$ cat config.mk
export PLATFORM = ihp-sg13g2
export DESIGN_NAME = muldiv_seq_unit
export DESIGN_NICKNAME = d
export VERILOG_FILES = /design/src/rtl/muldiv_seq_unit.sv
export SDC_FILE = /design/constraint.sdc
export NUM_CORES = 2
export LEC_CHECK = 0
export ABC_AREA = 0
export BUFFER_PORTS_ARGS = -buffer_cell sg13g2_buf_2
export CAP_MARGIN = 10
export CORE_MARGIN = 18
export CORE_UTILIZATION = 55
export CTS_CLUSTER_SIZE = 6
export DETAILED_ROUTE_END_ITERATION = 6
export HOLD_SLACK_MARGIN = 0.06
export PLACE_DENSITY = 0.83
export SLEW_MARGIN = 0
export SYNTH_ARGS = -nofsm -noshare
export SYNTH_HDL_FRONTEND = slang
export SYNTH_SLANG_ARGS = --single-unit
$ cat constraint.sdc
create_clock -name i_clk -period 4.94 [get_ports i_clk]
set_input_delay 0.988 -clock i_clk [delete_from_list [all_inputs] [get_ports i_clk]]
set_output_delay 0.988 -clock i_clk [all_outputs]
set_load 0.01 [all_outputs]
$ cat src/rtl/muldiv_seq_unit.sv
// Sequential RV32M execution unit: 2-cycle multiply, 32-step restoring divide,
// start/busy/result_valid handshake with pipeline flush.
module muldiv_seq_unit #(
  parameter int WIDTH     = 32,
  parameter int ITER_BITS = 6
) (
  input  logic             i_clk,
  input  logic             i_reset,
  input  logic             i_start,
  input  logic [4:0]       i_alu_control,
  input  logic [WIDTH-1:0] i_data1,
  input  logic [WIDTH-1:0] i_data2,
  input  logic             i_flush,
  output logic             o_busy,
  output logic             o_result_valid,
  output logic [WIDTH-1:0] o_result
);

  typedef enum logic [1:0] {S_IDLE, S_MUL, S_DIV, S_DONE} state_t;

  localparam logic [WIDTH-1:0] MIN_NEG = {1'b1, {(WIDTH-1){1'b0}}};

  state_t               r_state;
  logic                 r_busy;
  logic                 r_result_valid;
  logic [WIDTH-1:0]     r_result;
  logic [WIDTH-1:0]     r_quo;
  logic [WIDTH-1:0]     r_rem;
  logic [WIDTH-1:0]     r_divisor;
  logic [ITER_BITS-1:0] r_count;
  logic [1:0]           r_op;
  logic                 r_neg_q;
  logic                 r_neg_r;

  logic                 w_accept;
  logic                 w_is_div;
  logic                 w_div_signed;
  logic                 w_div_rem;
  logic                 w_div_zero;
  logic                 w_overflow;
  logic [WIDTH-1:0]     w_abs1;
  logic [WIDTH-1:0]     w_abs2;
  logic [WIDTH-1:0]     w_special;
  logic                 w_mul_a_signed;
  logic                 w_mul_b_signed;
  logic [2*WIDTH-1:0]   w_mul_a;
  logic [2*WIDTH-1:0]   w_mul_b;
  logic [2*WIDTH-1:0]   w_product;
  logic [WIDTH-1:0]     w_mul_result;
  logic [WIDTH:0]       w_shifted;
  logic [WIDTH:0]       w_trial;
  logic [WIDTH-1:0]     w_quo_final;
  logic [WIDTH-1:0]     w_rem_final;
  logic [WIDTH-1:0]     w_div_result;

  // Accept-time decode: op class, operand magnitudes and the two shortcut divide cases.
  always_comb begin
    w_accept     = i_start && !i_flush && (r_state == S_IDLE) && (i_alu_control[4:3] == 2'b01);
    w_is_div     = i_alu_control[2];
    w_div_signed = !i_alu_control[0];
    w_div_rem    = i_alu_control[1];
    w_abs1       = (w_div_signed && i_data1[WIDTH-1]) ? -i_data1 : i_data1;
    w_abs2       = (w_div_signed && i_data2[WIDTH-1]) ? -i_data2 : i_data2;
    w_div_zero   = (i_data2 == '0);
    w_overflow   = w_div_signed && (i_data1 == MIN_NEG) && (i_data2 == '1);
    w_special    = '0;
    if (w_div_zero) begin
      w_special = w_div_rem ? i_data1 : '1;
    end else if (w_overflow) begin
      w_special = w_div_rem ? '0 : MIN_NEG;
    end
  end

  // Sign-extending both operands to 2*WIDTH makes one unsigned multiply cover every signedness mix.
  always_comb begin
    w_mul_a_signed = (r_op == 2'b01) || (r_op == 2'b11);
    w_mul_b_signed = (r_op == 2'b01);
    w_mul_a        = {{WIDTH{w_mul_a_signed & r_quo[WIDTH-1]}}, r_quo};
    w_mul_b        = {{WIDTH{w_mul_b_signed & r_divisor[WIDTH-1]}}, r_divisor};
    w_product      = w_mul_a * w_mul_b;
    w_mul_result   = (r_op == 2'b00) ? w_product[WIDTH-1:0] : w_product[2*WIDTH-1:WIDTH];
  end

  always_comb begin
    w_shifted    = {r_rem, r_quo[WIDTH-1]};
    w_trial      = w_shifted - {1'b0, r_divisor};
    w_quo_final  = r_neg_q ? -r_quo : r_quo;
    w_rem_final  = r_neg_r ? -r_rem : r_rem;
    w_div_result = r_op[1] ? w_rem_final : w_quo_final;
  end

  // Results are registered on the edge into DONE so result_valid lines up with the DONE cycle.
  always_ff @(posedge i_clk) begin
    if (i_reset) begin
      r_state        <= S_IDLE;
      r_busy         <= 1'b0;
      r_result_valid <= 1'b0;
      r_result       <= '0;
      r_quo          <= '0;
      r_rem          <= '0;
      r_divisor      <= '0;
      r_count        <= '0;
      r_op           <= '0;
      r_neg_q        <= 1'b0;
      r_neg_r        <= 1'b0;
    end else begin
      case (r_state)
        S_IDLE: begin
          r_result_valid <= 1'b0;
          if (w_accept) begin
            r_op    <= i_alu_control[1:0];
            r_count <= '0;
            r_busy  <= 1'b1;
            if (!w_is_div) begin
              r_quo     <= i_data1;
              r_divisor <= i_data2;
              r_rem     <= '0;
              r_state   <= S_MUL;
            end else if (w_div_zero || w_overflow) begin
              r_result       <= w_special;
              r_result_valid <= 1'b1;
              r_state        <= S_DONE;
            end else begin
              r_quo     <= w_abs1;
              r_divisor <= w_abs2;
              r_rem     <= '0;
              r_neg_q   <= w_div_signed && (i_data1[WIDTH-1] ^ i_data2[WIDTH-1]);
              r_neg_r   <= w_div_signed && i_data1[WIDTH-1];
              r_state   <= S_DIV;
            end
          end
        end
        S_MUL: begin
          if (i_flush) begin
            r_state <= S_IDLE;
            r_busy  <= 1'b0;
            r_count <= '0;
          end else begin
            r_result       <= w_mul_result;
            r_result_valid <= 1'b1;
            r_state        <= S_DONE;
          end
        end
        S_DIV: begin
          if (i_flush) begin
            r_state <= S_IDLE;
            r_busy  <= 1'b0;
            r_count <= '0;
          end else if (r_count == ITER_BITS'(WIDTH)) begin
            r_result       <= w_div_result;
            r_result_valid <= 1'b1;
            r_state        <= S_DONE;
          end else begin
            r_rem   <= w_trial[WIDTH] ? w_shifted[WIDTH-1:0] : w_trial[WIDTH-1:0];
            r_quo   <= {r_quo[WIDTH-2:0], ~w_trial[WIDTH]};
            r_count <= r_count + ITER_BITS'(1);
          end
        end
        S_DONE: begin
          r_result_valid <= 1'b0;
          r_busy         <= 1'b0;
          r_state        <= S_IDLE;
        end
        default: begin
          r_result_valid <= 1'b0;
          r_busy         <= 1'b0;
          r_state        <= S_IDLE;
        end
      endcase
    end
  end

  assign o_busy         = r_busy;
  assign o_result_valid = r_result_valid;
  assign o_result       = r_result;

endmodule

==> results.md <==
* Crit path launch: r_divisor[10]$_SDFFE_PP0P_
* Final period util at 153%
* Arr. time, crit path at 7.76 ns
* Synth top area share at 21.6%
* Sequential share of the synthesized area at 5.82%
* CP Launch Type: register
* XOR/XNOR share of the synthesized area at 29.4%
* Fillers at 8,997
* Die width at 502 microns
* Tap cells at 0
* Final ANT Viol Nets at 0
* H-tree depth at 5
* R2R depth at 43
* Via density per instance at 7.31
* Synth Register Bits at 142
* Critical Path RT at 5.14 ns
* Pre-CTS setup slack at -1.75 ns
* Core outline area at 216,000 sq um
* Setup crit end: o_result[29]$_SDFFE_PP0P_
* Area growth syn-to-layout at 25.1%
* Tot GR Track Use at 20.4%
* Max-slew violation total from the final report at 0
* Hold crit path type: reg -> reg
* Simple-Gate Fraction of Synth Area at 31.6%
* Critical path depth at 43
* Seq. cell area at 6990 sq um
* Worst-Margin Slew at 0.861 ns
* Top cells by area, synth: xnor2_1 (22%), nand2_1 (12%), o21ai_1 (8.9%)
* Die Area at 252,000 sq um
* WL per Instance at 32.3 microns
* Clk root buf: buf_16
* Wirelength, routed at 475,000 microns
* Static leakage at 5550 nW
* Failing checks: design-rule violations, max-fanout violations, negative setup slack
* Total negative slack at -113.03 ns
* Post-synthesis compound-gate area fraction at 20.7%
* Worst R2R End: o_result[29]$_SDFFE_PP0P_
* Clk buf depth at 3
* Worst skew pair latency at 0.41 ns
* Worst path max stage delay at 0.31 ns
* # clock sinks at 142
* Final Critical Period at 7.56 ns
* Critical path's slowest cell: xor2_1
* CTS tree: built
* Synth area leader: xnor2_1
* R2R Setup Slk at -2.62 ns
* Diode count at 0
* YS warnings at 1
* Dominant combinational cell family by area after synthesis: simple AND/OR/NAND/NOR gates
* GRT overflow at 0
* Worst relative slew slack at 65.7%
* Crit end category: register
* Synth cell count leaders: nand2_1 (2,024), xnor2_1 (1,781), o21ai_1 (1,177)
* Avg Inst Size Synth at 10.5 sq um
* IO Port Bufs at 106
* Worst setup margin at -2.62 ns
* Reg clk slew, reported paths at 0.03 ns
* Mapped Area at 120,000 sq um
* Max-Cap Viols at 0
* CP most frequent cell: o21ai_1
* Vias at 107,691
* First DRT Iteration DRCs at 17,302
* Endpoints failing hold at 0
* CP bufs+invs at 14
* Cells after Synth at 11,341
* DRC at 146
* Post-synthesis mux area share at 0.531%
* Peak supply drop at 5.16 mV
* Num CTS Buffers at 49
* Share of cells above drive strength 1 at 7.60%
* Number of global-route vias before repair at 87,710
* Crit path max-delay family: compound AO/OA/AOI/OAI gates
* Synth cell types at 35
* Crit-path max FO at 8
* I/O pin total at 107
* Row count at 123
* RePlAce Congestion at 0.602
* First-pass GRT wire length at 620,000 microns
* Drt pass-1 iters at 7
* Final setup vio count at 129
* Critical path class: reg -> reg
* Initial Util at 55.2%
* Die Ht at 502 microns
* Most used DFF post-synth: dfrbpq_1
* Max-fanout violation count at 1
* Most numerous cell in the Yosys netlist: nand2_1
* Worst clock skew at 0.119 ns
* PwrDens at 36.9 nW/um^2
* NumNets Final at 14,799
* Antenna violations before repair at 0
* Area of the multi-input gates at 99,400 sq um
* RSZ-0062 raised after global routing: yes
* Fmax at 132 MHz
* Largest net degree at the start of global routing at 17
* Worst r2r src: r_divisor[10]$_SDFFE_PP0P_
* DP HPWL at 306,000 microns
* Outcome: complete, but fails checks
[metrics by stage]
| stage | cell area [sq um] | util (%) | hold WS [ns] | power (mW) | std cells |
|---|---|---|---|---|---|
| global route | 150000 | 69.1 | 0.337 | 5.54 | 14738 |
| finish | 150000 | 69.1 | 0.322 | 5.53 | 14738 |
| floorplan | 121000 | - | 0.282 | 2.43 | 11482 |
| CTS | 147000 | 67.9 | 0.304 | 5.14 | 14554 |
| global placement | 143000 | 66.3 | 0.287 | 2.87 | 14428 |
| detailed placement | 143000 | 66.3 | 0.296 | 2.94 | 14429 |
[layer usage]
layer	wire length, microns	up-vias	GRT usage [%]
Metal1	-	43668	-
Metal2	171000	45809	48.4
Metal3	150000	15723	25.1
Metal4	142000	2491	11.4
Metal5	12200	-	0.0804
[cells by family after synthesis]
| group | count (synthesis) |
|---|---|
| simple gates | 4562 |
| compound gates | 2509 |
| xor+xnor | 2420 |
| buf+inv | 1672 |
| flops | 142 |
| mux | 35 |
| other cells | 1 |
[worst min path at each step]
stage | startpoint | end | slack (ns) | cells after the start
finish | o_result[22]$_SDFFE_PP0P_ | o_result[22]$_SDFFE_PP0P_ | 0.32 | 2
global route | o_result[15]$_SDFFE_PP0P_ | o_result[15]$_SDFFE_PP0P_ | 0.34 | 2
CTS | o_result[28]$_SDFFE_PP0P_ | o_result[28]$_SDFFE_PP0P_ | 0.30 | 2
detailed placement | o_result[27]$_SDFFE_PP0P_ | o_result[27]$_SDFFE_PP0P_ | 0.30 | 2
global placement | r_rem[17]$_SDFFE_PP0P_ | r_rem[17]$_SDFFE_PP0P_ | 0.29 | 2
floorplan | r_rem[4]$_SDFFE_PP0P_ | r_rem[4]$_SDFFE_PP0P_ | 0.28 | 2
[worst reg2reg max path: cells and delay by family (launching register included)]
kind / cells / stage delay, ns
XOR/XNOR: 8 / 1.70
AO/OA/AOI/OAI: 16 / 2.45
buffers and inverters: 14 / 2.22
flip-flops: 1 / 0.24
AND/OR/NAND/NOR: 5 / 0.86
[repair_timing]
action,in CTS,in global routing
setup endpoints to repair,129,132
hold buffers,0,0
setup buffers,77,187
endpoints found under the hold margin,0,0
pin swaps,76,328
gates resized for setup,107,291
[flip-flops by register name, summed over array words and instances (netlist names)]
name,flops
r_count,6
o_result,32
r_state,2
r_quo,32
r_op,2
r_rem,32
r_neg_q,1
o_busy,1
r_neg_r,1
o_result_valid,1
r_divisor,32
[power breakdown]
group          switching [mW]  internal [mW]  total, mW
registers              0.0212           1.59       1.61
logic                    1.09          0.656       1.75
clock network           0.716           1.45       2.17
total                    1.82           3.70       5.53
[final cells by class]
cell class / count / share of cell area [%]
tie cells: 142 / 0.689
repair buffers: 4604 / 25.7
multi-input cells: 9526 / 66.5
clock inverters: 14 / 0.0509
flip-flops and latches: 142 / 4.67
clock buffers: 49 / 1.49
inverters: 261 / 0.953
[cell usage in the layout (no fill, tap or decap), types with 12 or more instances in the layout]
| cell type | count |
|---|---|
| and2_1 | 262 |
| a21oi_2 | 68 |
| tiehi | 142 |
| nor2_2 | 31 |
| a21oi_1 | 636 |
| o21ai_1 | 1177 |
| nand3_1 | 192 |
| nor2b_2 | 14 |
| or3_1 | 63 |
| buf_8 | 178 |
| xor2_1 | 639 |
| buf_2 | 514 |
| xnor2_1 | 1781 |
| mux2_1 | 35 |
| nor4_1 | 36 |
| nand4_1 | 250 |
| buf_16 | 62 |
| a221oi_1 | 87 |
| nor3_2 | 34 |
| buf_1 | 3807 |
| nand3b_1 | 21 |
| nor2b_1 | 130 |
| dfrbpq_2 | 19 |
| nor2_1 | 718 |
| nand2b_1 | 237 |
| and3_1 | 64 |
| inv_1 | 272 |
| or2_1 | 254 |
| a21o_1 | 259 |
| buf_4 | 92 |
| a22oi_1 | 281 |
| nor4_2 | 12 |
| and4_1 | 44 |
| nor3_1 | 148 |
| dfrbpq_1 | 123 |
| nand2_1 | 1949 |
| nand2_2 | 85 |
Power figures use the tool's default switching activity.
